==> src/rtl/uart_rx.sv <==
// 8N1 UART receiver: two-flop synchroniser, mid-bit sampling FSM and a
// valid/ready holding register with framing-error and overrun pulses.
module uart_rx #(
    parameter int CLKS_PER_BIT = 16,
    parameter int CNT_W        = $clog2(CLKS_PER_BIT)
) (
    input  logic       clk,
    input  logic       rst_n,
    input  logic       rx,
    output logic [7:0] data,
    output logic       valid,
    input  logic       ready,
    output logic       frame_err,
    output logic       overrun
);

    localparam logic [CNT_W-1:0] HALF_TC = CNT_W'(CLKS_PER_BIT / 2 - 1);
    localparam logic [CNT_W-1:0] BIT_TC  = CNT_W'(CLKS_PER_BIT - 1);

    typedef enum logic [1:0] {
        IDLE  = 2'd0,
        START = 2'd1,
        DATA  = 2'd2,
        STOP  = 2'd3
    } state_t;

    state_t           state;
    logic             rx_meta;
    logic             rx_s;
    logic [CNT_W-1:0] timer;
    logic [2:0]       bit_idx;
    logic [7:0]       shift_reg;

    // Idle-high synchroniser so reset never looks like a start bit.
    always_ff @(posedge clk or negedge rst_n) begin
        if (!rst_n) begin
            rx_meta <= 1'b1;
            rx_s    <= 1'b1;
        end else begin
            rx_meta <= rx;
            rx_s    <= rx_meta;
        end
    end

    always_ff @(posedge clk or negedge rst_n) begin
        if (!rst_n) begin
            state     <= IDLE;
            timer     <= '0;
            bit_idx   <= 3'd0;
            shift_reg <= 8'd0;
            data      <= 8'd0;
            valid     <= 1'b0;
            frame_err <= 1'b0;
            overrun   <= 1'b0;
        end else begin
            frame_err <= 1'b0;
            overrun   <= 1'b0;
            if (valid && ready) begin
                valid <= 1'b0;
            end

            case (state)
                IDLE: begin
                    if (!rx_s) begin
                        state <= START;
                        timer <= '0;
                    end
                end

                // Half a bit into the start bit: still low means a real frame.
                START: begin
                    if (timer == HALF_TC) begin
                        timer <= '0;
                        if (!rx_s) begin
                            state   <= DATA;
                            bit_idx <= 3'd0;
                        end else begin
                            state <= IDLE;
                        end
                    end else begin
                        timer <= timer + 1'b1;
                    end
                end

                DATA: begin
                    if (timer == BIT_TC) begin
                        timer     <= '0;
                        shift_reg <= {rx_s, shift_reg[7:1]};
                        if (bit_idx == 3'd7) begin
                            state <= STOP;
                        end else begin
                            bit_idx <= bit_idx + 3'd1;
                        end
                    end else begin
                        timer <= timer + 1'b1;
                    end
                end

                // A completing byte overrides a same-cycle clear of valid.
                STOP: begin
                    if (timer == BIT_TC) begin
                        timer <= '0;
                        state <= IDLE;
                        if (rx_s) begin
                            if (!valid || ready) begin
                                data  <= shift_reg;
                                valid <= 1'b1;
                            end else begin
                                overrun <= 1'b1;
                            end
                        end else begin
                            frame_err <= 1'b1;
                        end
                    end else begin
                        timer <= timer + 1'b1;
                    end
                end

                default: begin
                    state <= IDLE;
                    timer <= '0;
                end
            endcase
        end
    end

endmodule

==> config.mk <==
export PLATFORM = asap7
export DESIGN_NAME = uart_rx
export DESIGN_NICKNAME = d
export VERILOG_FILES = /design/src/rtl/uart_rx.sv
export SDC_FILE = /design/constraint.sdc
export NUM_CORES = 1
export LEC_CHECK = 0
export BUFFER_PORTS_ARGS = -buffer_cell BUFx2_ASAP7_75t_R
export CAP_MARGIN = 20
export CORE_MARGIN = 1.2
export CORE_UTILIZATION = 40
export CORNER = BC
export DETAILED_ROUTE_END_ITERATION = 16
export GPL_ROUTABILITY_DRIVEN = 0
export HOLD_SLACK_MARGIN = 12.0
export PLACE_DENSITY = 0.68
export SETUP_SLACK_MARGIN = 5.0
export SKIP_CTS_REPAIR_TIMING = 1
export SKIP_LAST_GASP = 1
export SYNTH_ARGS = -nofsm -noshare
export SYNTH_HDL_FRONTEND = slang
export SYNTH_SLANG_ARGS = --single-unit
==> constraint.sdc <==
# times in ps, capacitances in fF
create_clock -name clk -period 455 [get_ports clk]
set_clock_uncertainty 10 [all_clocks]
set_input_delay 136.5 -clock clk [delete_from_list [all_inputs] [get_ports clk]]
set_output_delay 136.5 -clock clk [all_outputs]
set_load 2 [all_outputs]
==> reports/metrics.yaml, run 1 <==
finish:
  final_core_util: 0.4974
  diodes: 0
  drive_above_1_share: 0.2842
  final_cells: 242
  area_growth_pct: 17.42
  fin_nets: 193
floorplanning:
  start_util: 0.4236
  ios: 15
  die-area_um2: 95.30
  fp.dieH_um: 9.762
  rows: 26
  fp.dieW_um: 9.762
  core_area_um2: 51.18
grt:
  gr-total-overflow: 0
  track_usage: 0.04531
  grt_pass1_vias: 1247
  grt_start_max_net_pins: 31
  grt_pass1_wl_um: 566
route:
  wl_per_cell_um: 1.384
  drtPass1Iterations: 2
  viasPerCell: 5.475
  routed_wirelength_um: 335
  ant_nets: 0
  drc_errors: 0
  drtIter0Drc: 23
  via_count: 1325
synth:
  synthTopCellsByArea: "DFFASRHQNx1 (52%), OA21x2 (9.4%), NAND2x1 (8.1%), INVx1 (6.1%), NOR2x1 (2.0%)"
  synth_warnings: 1
  synth_compound_area_frac: 0.1661
  synth_fa_ha_area_frac: 0
  synth_ff_type: "DFFASRHQNx1"
  syn_area_um2: 21.68
  syn_area_per_cell_um2: 0.1475
  synth_common_cells: "DFFASRHQNx1 (30), INVx1 (30), NAND2x1 (20), OA21x2 (20)"
  ys_ff_latch: 30
  async_flop_share: 1.000
  synthSimpleGateAreaFrac: 0.1917
  synth_cell_types: 30
  synth_comb_area_leader: "simple AND/OR/NAND/NOR gates"
  synth_top_area_share: 0.5245
  yosys.area.top_type: "DFFASRHQNx1"
  ys_seq_area_frac: 0.5245
  synthCells: 147
  synth-xor-area-share: 0.01479
setup_path:
  required_ps: 309
  end_kind: "primary output"
  critPathLaunchType: "flop"
  critPathArrivalTime_ps: 119
  crit_fanout: 4
  crit_type: "reg -> out"
sta:
  setup_ws_ps: 189.1
  slew_violations: 0
  finalSetupViolCount: 0
  worst_pin_slew_ps: 109.2
  period_share: 0.5844
  fmax_ghz: 3.761
  setup_tns_ps: 0
  slew_headroom: 0.6587
  rsz0062_at_grt: "false"
  hold_violations: 0
  layout_min_cycle_time_ps: 265.9
placement:
  dp_cells: 234
  dp_hpwl_um: 233.6
  dp_slack_ps: 161.5
  port_buffers: 14
outcome:
  status: "completed"
cts:
  clk_pin_slew_ps: 21
  cts_buffers: 5
  cts_tree: "done"
  htree_levels: 2
  clockBufferDepth: 2
  clock_latency_ps: 37
  cts_sinks: 30
  root_buffer: "BUFx2"
pwr:
  cellLeakagePower_nw: 10.80
  p_per_area_mw_per_mm2: 19460
  total_power_mw: 0.4954
  vdd_drop_max_mv: 2.886
hold_path:
  hp-class: "reg -> reg"
flow_run:
  maxCapViolCount: 0
worst max-delay path, cell delays in order, from the launching register on:
cell         delay, ps
DFFASRHQNx1         56
INVx1               11
BUFx2               16
power by group:
part	leakage (nW)	switching (mW)	internal, mW
combinational	6.59	0.0908	0.115
clock	0.641	0.0342	0.0421
sequential	3.56	0.0514	0.162
total	10.8	0.176	0.319
final cells by class:
cell class | instances | area (um2)
Timing Repair Buffer | 14 | 1.021
Clock buffer | 8 | 0.8456
Inverter | 30 | 1.312
Multi-Input combinational cell | 78 | 8.077
Sequential cell | 30 | 11.37
Tap cell | 52 | 1.516
Tie cell | 30 | 1.312
Fill cell | 280 | 25.72
metal layers:
metal	wire (um)	global-route usage
M2	140	0.1007
M4	18	0.01760
M3	167	0.08636
M7	0	0
M5	8	0.01696
M6	0	0
per-stage QoR:
stage / hold slack [ps] / instance area [um2]
floorplan: 20.83 / 22.95
global placement: 20.97 / 24.61
detailed placement: 21.13 / 24.61
CTS: 21.25 / 25.46
global route: 22.29 / 25.46
finish: 21.29 / 25.46
kinds of logic (layout without fill, tap and decap cells):
family | Yosys count | after routing
compound gates | 32 | 32
xor+xnor | 2 | 2
buf+inv | 38 | 52
flops | 30 | 30
other cells | 1 | 30
simple gates | 44 | 44
cells in the final DEF, fill, tap and decap left out, types with 3 or more instances in the layout:
cell / n
AO21x1: 3
NAND2x1: 20
NOR2x1: 5
OA21x2: 20
TIEHIx1: 30
BUFx2: 20
DFFASRHQNx1: 30
OR3x1: 5
AND2x2: 3
OR4x2: 3
INVx1: 30
worst paths after layout:
check,from,to,slack (ps),cells past startpoint
worst max-delay path,valid,valid,189,2
worst max register to register,timer[0],data[7],209,4
worst min-delay path,rx_meta,rx_s,21,1
max in group asynchronous,rst_n,rx_s,288,1
min in group asynchronous,rst_n,data[1],103,1
worst min register to register,rx_meta,rx_s,21,1
Note: power is estimated with default switching activity, not from simulation.
==> run 2, diff against run 1 <==
Settings changed: ABC_AREA from default to 1, PLACE_DENSITY 0.68 to 0.7.
Clock period 455 ps to 240 ps, I/O delays scaled along.
==> run 2 against run 1 <==
Sequential cell count is the same. Synthesized area grew 14%. Setup slack lost 160 ps. Largest cell class unchanged. Total power grew 18%.
==> reports/metrics.yaml, run 2 <==
finish:
  final_cell_mix: "DFFASRHQNx1 (30), TIEHIx1 (30), INVx1 (27)"  # was INVx1 (30), DFFASRHQNx1 (30), TIEHIx1 (30)
  diodes: 0  # unchanged
  final_core_util: 0.4921  # was 0.4974
  final_cells: 274  # was 242
  area_growth_pct: 16.91  # was 17.42%
  fin_nets: 221  # was 193
  fillerInstances: 320  # was 280
  drive_above_1_share: 0.2569  # was 0.2842
  fin_area_um2: 28.93  # was 25.46 um2
synth:
  ys_seq_area_frac: 0.4596  # was 0.5245
  syn_area_per_cell_um2: 0.1438  # was 0.1475 um2
  synth_common_cells: "DFFASRHQNx1 (30), INVx1 (27), NAND2x1 (19)"  # was DFFASRHQNx1 (30), INVx1 (30), NAND2x1 (20), OA21x2 (20)
  synth_cell_types: 22  # was 30
  ys_ff_latch: 30  # unchanged
  yosys.area.top_type: "DFFASRHQNx1"  # unchanged
  synth_top_area_share: 0.4596  # was 0.5245
  async_flop_share: 1.000  # unchanged
  synthTopCellsByArea: "DFFASRHQNx1 (46%), NOR2x2 (7.1%), NAND2x1 (6.7%), OAI21x1 (5.2%), AND3x1 (4.9%)"  # was DFFASRHQNx1 (52%), OA21x2 (9.4%), NAND2x1 (8.1%), INVx1 (6.1%), NOR2x1 (2.0%)
  synth_ff_type: "DFFASRHQNx1"  # unchanged
  syn_area_um2: 24.74  # was 21.68 um2
  synth_most_common_cell: "DFFASRHQNx1"
  synthCells: 172  # was 147
  synth_warnings: 1  # unchanged
pwr:
  power_switching_mw: 0.2675  # was 0.1765 mW
  clockPowerShare: 0.251  # was 0.154
  pwr-share-comb: 0.383  # was 0.416
  p_per_area_mw_per_mm2: 20230  # was 19,460 mW/mm2
  total_power_mw: 0.5851  # was 0.4954 mW
  vdd_drop_max_mv: 3.899  # was 2.886 mV
  cellLeakagePower_nw: 14.62  # was 10.80 nW
  seqPwrFrac: 0.365  # was 0.430
  internal_power_mw: 0.3176  # was 0.3189 mW
  swShare: 0.4572  # was 0.3562
cts:
  clock_latency_ps: 38  # was 37 ps
  cts_tree: "done"  # unchanged
  cts_buffers: 5  # unchanged
  root_buffer: "BUFx2"  # unchanged
  cts_sinks: 30  # unchanged
  clockBufferDepth: 2  # unchanged
  clk_pin_slew_ps: 22  # was 21 ps
  htree_levels: 2  # unchanged
setup_path:
  crit_type: "reg -> reg"  # was reg -> out
  crit_fanout: 12  # was 4
  end_kind: "flop"  # was primary output
  critPathArrivalTime_ps: 221  # was 119 ps
  reg2reg_slack_ps: 33  # was 209 ps
  required_ps: 254  # was 309 ps
  critPathLaunchType: "flop"  # unchanged
placement:
  place_area_um2: 28.07  # was 24.61 um2
  dp_cells: 266  # was 234
  dp_hpwl_um: 269.2  # was 233.6 um
  port_buffers: 14  # unchanged
  dp_slack_ps: 37.54  # was 161.5 ps
grt:
  grt_start_max_net_pins: 31  # unchanged
  gr-total-overflow: 0  # unchanged
  grt_pass1_vias: 1404  # was 1,247
  track_usage: 0.04403  # was 0.04531
  grt_pass1_wl_um: 620  # was 566 um
sta:
  finalSetupViolCount: 0  # unchanged
  slew_violations: 0  # unchanged
  period_share: 0.8626
  hold_violations: 0  # unchanged
  worst_pin_slew_ps: 108.8  # was 109.2 ps
  setup_tns_ps: 0  # unchanged
  whs_ps: 21.29  # about the same
  slew_headroom: 0.6600  # was 0.6587
  layout_min_cycle_time_ps: 207.0
  fmax_ghz: 4.830
  setup_ws_ps: 32.97  # was 189.1 ps
  rsz0062_at_grt: "false"  # unchanged
route:
  m2Wirelength_um: 149  # was 140 um
  drtIter0Drc: 41  # was 23
  via_count: 1504  # was 1,325
  drtPass1Iterations: 2  # unchanged
  routed_wirelength_um: 361  # was 335 um
  ant_nets: 0  # unchanged
  wl_m3_um: 176  # was 167 um
  top_layer: "M5"  # unchanged
  wl_m4_um: 21  # was 18 um
  drc_errors: 0  # unchanged
  viasPerCell: 5.489  # was 5.475
  wl_per_cell_um: 1.318  # was 1.384 um
floorplanning:
  die-area_um2: 105.4  # was 95.30 um2
  ios: 15  # unchanged
  fp.dieH_um: 10.26  # was 9.762 um
  rows: 28  # was 26
  start_util: 0.4209  # was 0.4236
  fp.dieW_um: 10.26  # was 9.762 um
  core_area_um2: 58.79  # was 51.18 um2
flow_run:
  maxCapViolCount: 0  # unchanged
hold_path:
  hp-class: "reg -> reg"  # unchanged
outcome:
  status: "completed"  # unchanged
[run 2: cell types whose count changed in the layout (fill, tap and decap cells not counted), sizes merged, moves of 5 or more]
| cell | change |
|---|---|
| OR3 | -5 |
| OA21 | -10 |
| AND3 | +12 |
| NOR2 | +18 |
| OAI21 | +9 |
| AOI21 | +8 |
[run 2: per-layer routing]
metal  up-vias  track usage
M3          52      0.08469
M5           0      0.02313
M2         845      0.09835
M6           0            0
M1         595            -
M4          12     0.008929
M7           -            0
[run 2: power groups by stage]
stage          combinational (mW)  sequential [mW]  clock [mW]
3_5_place_dp                0.224            0.218           0
5_1_grt                     0.235            0.217       0.154
3_3_place_gp                0.223            0.218           0
4_1_cts                     0.224            0.214       0.149
2_1_floorplan               0.255            0.188           0
6_report                    0.224            0.214       0.147
[run 2: path summary, 6_finish.rpt]
path                                end  cells past startpoint     start
max in group asynchronous       rx_meta                      1     rst_n
max reg2reg                shift_reg[0]                      5  timer[0]
max                        shift_reg[0]                      5  timer[0]
min in group asynchronous       data[1]                      1     rst_n
min                                rx_s                      1   rx_meta
min reg2reg                        rx_s                      1   rx_meta
[run 2: area by class of cell]
class                   count  area (um2)  share of cell area
flip-flops and latches     30       11.37              0.3931
clock inverters             1     0.08748            0.003024
repair buffers             15       1.108             0.03831
clock buffers               7      0.7727             0.02671
multi-input cells         103       11.15              0.3856
inverters                  32       1.487             0.05141
well taps                  56       1.633             0.05645
tie cells                  30       1.312             0.04536
[run 2: cell families (layout without fill, tap and decap cells)]
kind of cell	Yosys count	after routing	synth area share
AO/OA/AOI/OAI	36	36	0.1579
buffers and inverters	38	55	0.08780
AND/OR/NAND/NOR	67	67	0.2929
other	1	30	0.001768
flip-flops	30	30	0.4596
[run 2: worst max-delay path, cell delays in order, from the launching register on]
cell and delay (ps):
DFFASRHQNx1 63, NOR2x2 20, NAND2x2 21, NOR2x2 22, NAND2x2 32, OA21x2 23
==> run 3, diff against run 2 <==
Settings changed: PLACE_DENSITY 0.7 to 0.68.
Clock period 240 ps to 210 ps, I/O delays scaled along.
==> run 3 against run 2 <==
Clock power decreased by 7%. Sequential cell count is the same. Critical path depth is 1 higher. Highest routed layer unchanged. Sequential power rose by 6%. Utilization is 0.87 points higher. Clock-buffer cell count decreased by 1. Hold slack lost 1.2 ps. Combinational power grew 33%. Total power increased by 13%.
==> reports/metrics.yaml, run 3 (synthesized netlist as in run 2, its figures left out) <==
setup_path:
  crit_top_cell: "NOR2x2"
  critPathMaxStageDelay_ps: 64  # was 63 ps
  critPathArrivalTime_ps: 207  # was 221 ps
  reg2reg_slack_ps: 19  # was 33 ps
  reg2reg_depth: 6  # was 5
  end_kind: "flop"  # unchanged
  crit_start: "state[1]"  # was timer[0]
  path_cells: "NOR2x2, INVx2, AOI21x1, NOR2x2, NAND2x1, OAI21x1"  # was NOR2x2, NAND2x2, NOR2x2, NAND2x2, OA21x2
  crit_fanout: 10  # was 12
  timing.rr.end: "bit_idx[0]"  # was shift_reg[0]
  crit_type: "reg -> reg"  # unchanged
  r2r-start: "state[1]"  # was timer[0]
  critPathLaunchType: "flop"  # unchanged
  cp_slowest_cell: "DFFASRHQNx1"  # unchanged
  crit_family: "flip-flops"  # was simple AND/OR/NAND/NOR gates
  required_ps: 226  # was 254 ps
  worst-path-buf-inv: 1  # was 0
pwr:
  cellLeakagePower_nw: 15.05  # was 14.62 nW
  vdd_drop_max_mv: 6.055  # was 3.899 mV
  p_per_area_mw_per_mm2: 22410  # was 20,230 mW/mm2
  power_switching_mw: 0.3097  # was 0.2675 mW
  swShare: 0.4693  # was 0.4572
  clockPowerShare: 0.207  # was 0.251
  pwr-share-comb: 0.450  # was 0.383
  seqPwrFrac: 0.342  # was 0.365
  total_power_mw: 0.6598  # was 0.5851 mW
  internal_power_mw: 0.3501  # was 0.3176 mW
route:
  wl_m3_um: 166  # was 176 um
  routed_wirelength_um: 349  # was 361 um
  wl_m4_um: 15  # was 21 um
  drc_errors: 0  # unchanged
  viasPerCell: 5.227  # was 5.489
  drtIter0Drc: 9  # was 41
  ant_nets: 0  # unchanged
  wl_per_cell_um: 1.238  # was 1.318 um
  m2Wirelength_um: 151  # was 149 um
  drtPass1Iterations: 4  # was 2
  via_count: 1474  # was 1,504
finish:
  drive_above_1_share: 0.2832  # was 0.2569
  final-seq-area_um2: 11.37  # unchanged
  fillerInstances: 316  # was 320
  diodes: 0  # unchanged
  fin_nets: 229  # was 221
  multi_input_area_um2: 11.15  # unchanged
  final_core_util: 0.5007  # was 0.4921
  area_growth_pct: 18.98  # was 16.91%
  final_cell_mix: "DFFASRHQNx1 (30), TIEHIx1 (30), INVx1 (27)"  # unchanged
floorplanning:
  fp.dieH_um: 10.26  # unchanged
  die-area_um2: 105.4  # unchanged
  fp.dieW_um: 10.26  # unchanged
  ios: 15  # unchanged
  start_util: 0.4209  # unchanged
  core_area_um2: 58.79  # unchanged
  rows: 28  # unchanged
sta:
  slew_headroom: 0.7627  # was 0.6600
  rsz0062_at_grt: "false"  # unchanged
  finalSetupViolCount: 0  # unchanged
  period_share: 0.9100  # was 0.8626
  slew_violations: 0  # unchanged
  fmax_ghz: 5.233  # was 4.830 GHz
  worst_pin_slew_ps: 75.95  # was 108.8 ps
  setup_tns_ps: 0  # unchanged
  layout_min_cycle_time_ps: 191.1  # was 207.0 ps
  setup_ws_ps: 18.90  # was 32.97 ps
  hold_violations: 0  # unchanged
placement:
  dp_hpwl_um: 269.2  # unchanged
  port_buffers: 14  # unchanged
  dp_slack_ps: 20.15  # was 37.54 ps
grt:
  gr-total-overflow: 0  # unchanged
  track_usage: 0.04221  # was 0.04403
  grt_pass1_vias: 1369  # was 1,404
  grt_pass1_wl_um: 592  # was 620 um
  grt_start_max_net_pins: 23  # was 31
hold_path:
  hp-class: "reg -> reg"  # unchanged
  hold_end: "rx_s"  # unchanged
  hold_path_startpoint: "rx_meta"  # unchanged
  hold_depth: 1  # unchanged
cts:
  cts_buffers: 5  # unchanged
  cts_tree: "done"  # unchanged
  htree_levels: 2  # unchanged
  root_buffer: "BUFx2"  # unchanged
  clockBufferDepth: 2  # unchanged
  clock_latency_ps: 38  # about the same
  clk_pin_slew_ps: 22  # about the same
  cts_sinks: 30  # unchanged
flow_run:
  maxCapViolCount: 0  # unchanged
outcome:
  status: "completed"  # unchanged
## run 3: cell count changes in the layout (fill, tap and decap cells not counted)
cell and change:
BUFx3 +7, INVx3 +2, BUFx12 -1, BUFx2 +1, INVx4 -1
## run 3: final cells by class
type | count | area share
Sequential cell | 30 | 0.3863
Multi-Input combinational cell | 103 | 0.3789
Timing Repair Buffer | 23 | 0.06092
Tap cell | 56 | 0.05547
Inverter | 32 | 0.05052
Tie cell | 30 | 0.04458
Clock buffer | 6 | 0.01833
Clock inverter | 2 | 0.004953
## run 3: worst max-delay path by stage
stage / to / slack [ps] / cells after the start
2_1_floorplan: shift_reg[6] / 25 / 7
3_3_place_gp: bit_idx[2] / 22 / 6
3_5_place_dp: bit_idx[0] / 20 / 6
4_1_cts: bit_idx[0] / 19 / 6
5_1_grt: bit_idx[0] / 14 / 6
6_report: bit_idx[0] / 19 / 6
## run 3: through the flow
stage | area [um2] | hold slack [ps] | std cells
final | 29.44 | 20.04 | 282
after global routing | 29.44 | 21.69 | 282
after detailed placement | 28.68 | 22.32 | 273
after floorplan | 26.01 | 20.83 | 201
after CTS | 29.36 | 11.23 | 281
after global placement | 28.68 | 21.33 | 273
## run 3: per-layer routing
layer / part of all wire / GRT usage / vias up
M1: - / - / 611
M2: 0.43 / 0.09720 / 804
M3: 0.48 / 0.07697 / 45
M4: 0.043 / 0.01190 / 14
M5: 0.043 / 0.02120 / 0
M6: 0 / 0 / 0
M7: 0 / 0 / -
## run 3: power groups by stage
stage          sequential, mW  clock (mW)  combinational, mW
2_1_floorplan           0.215           0              0.292
3_3_place_gp            0.231           0              0.294
3_5_place_dp            0.232           0              0.296
4_1_cts                 0.226       0.140              0.297
5_1_grt                 0.227       0.146              0.311
6_report                0.226       0.137              0.297
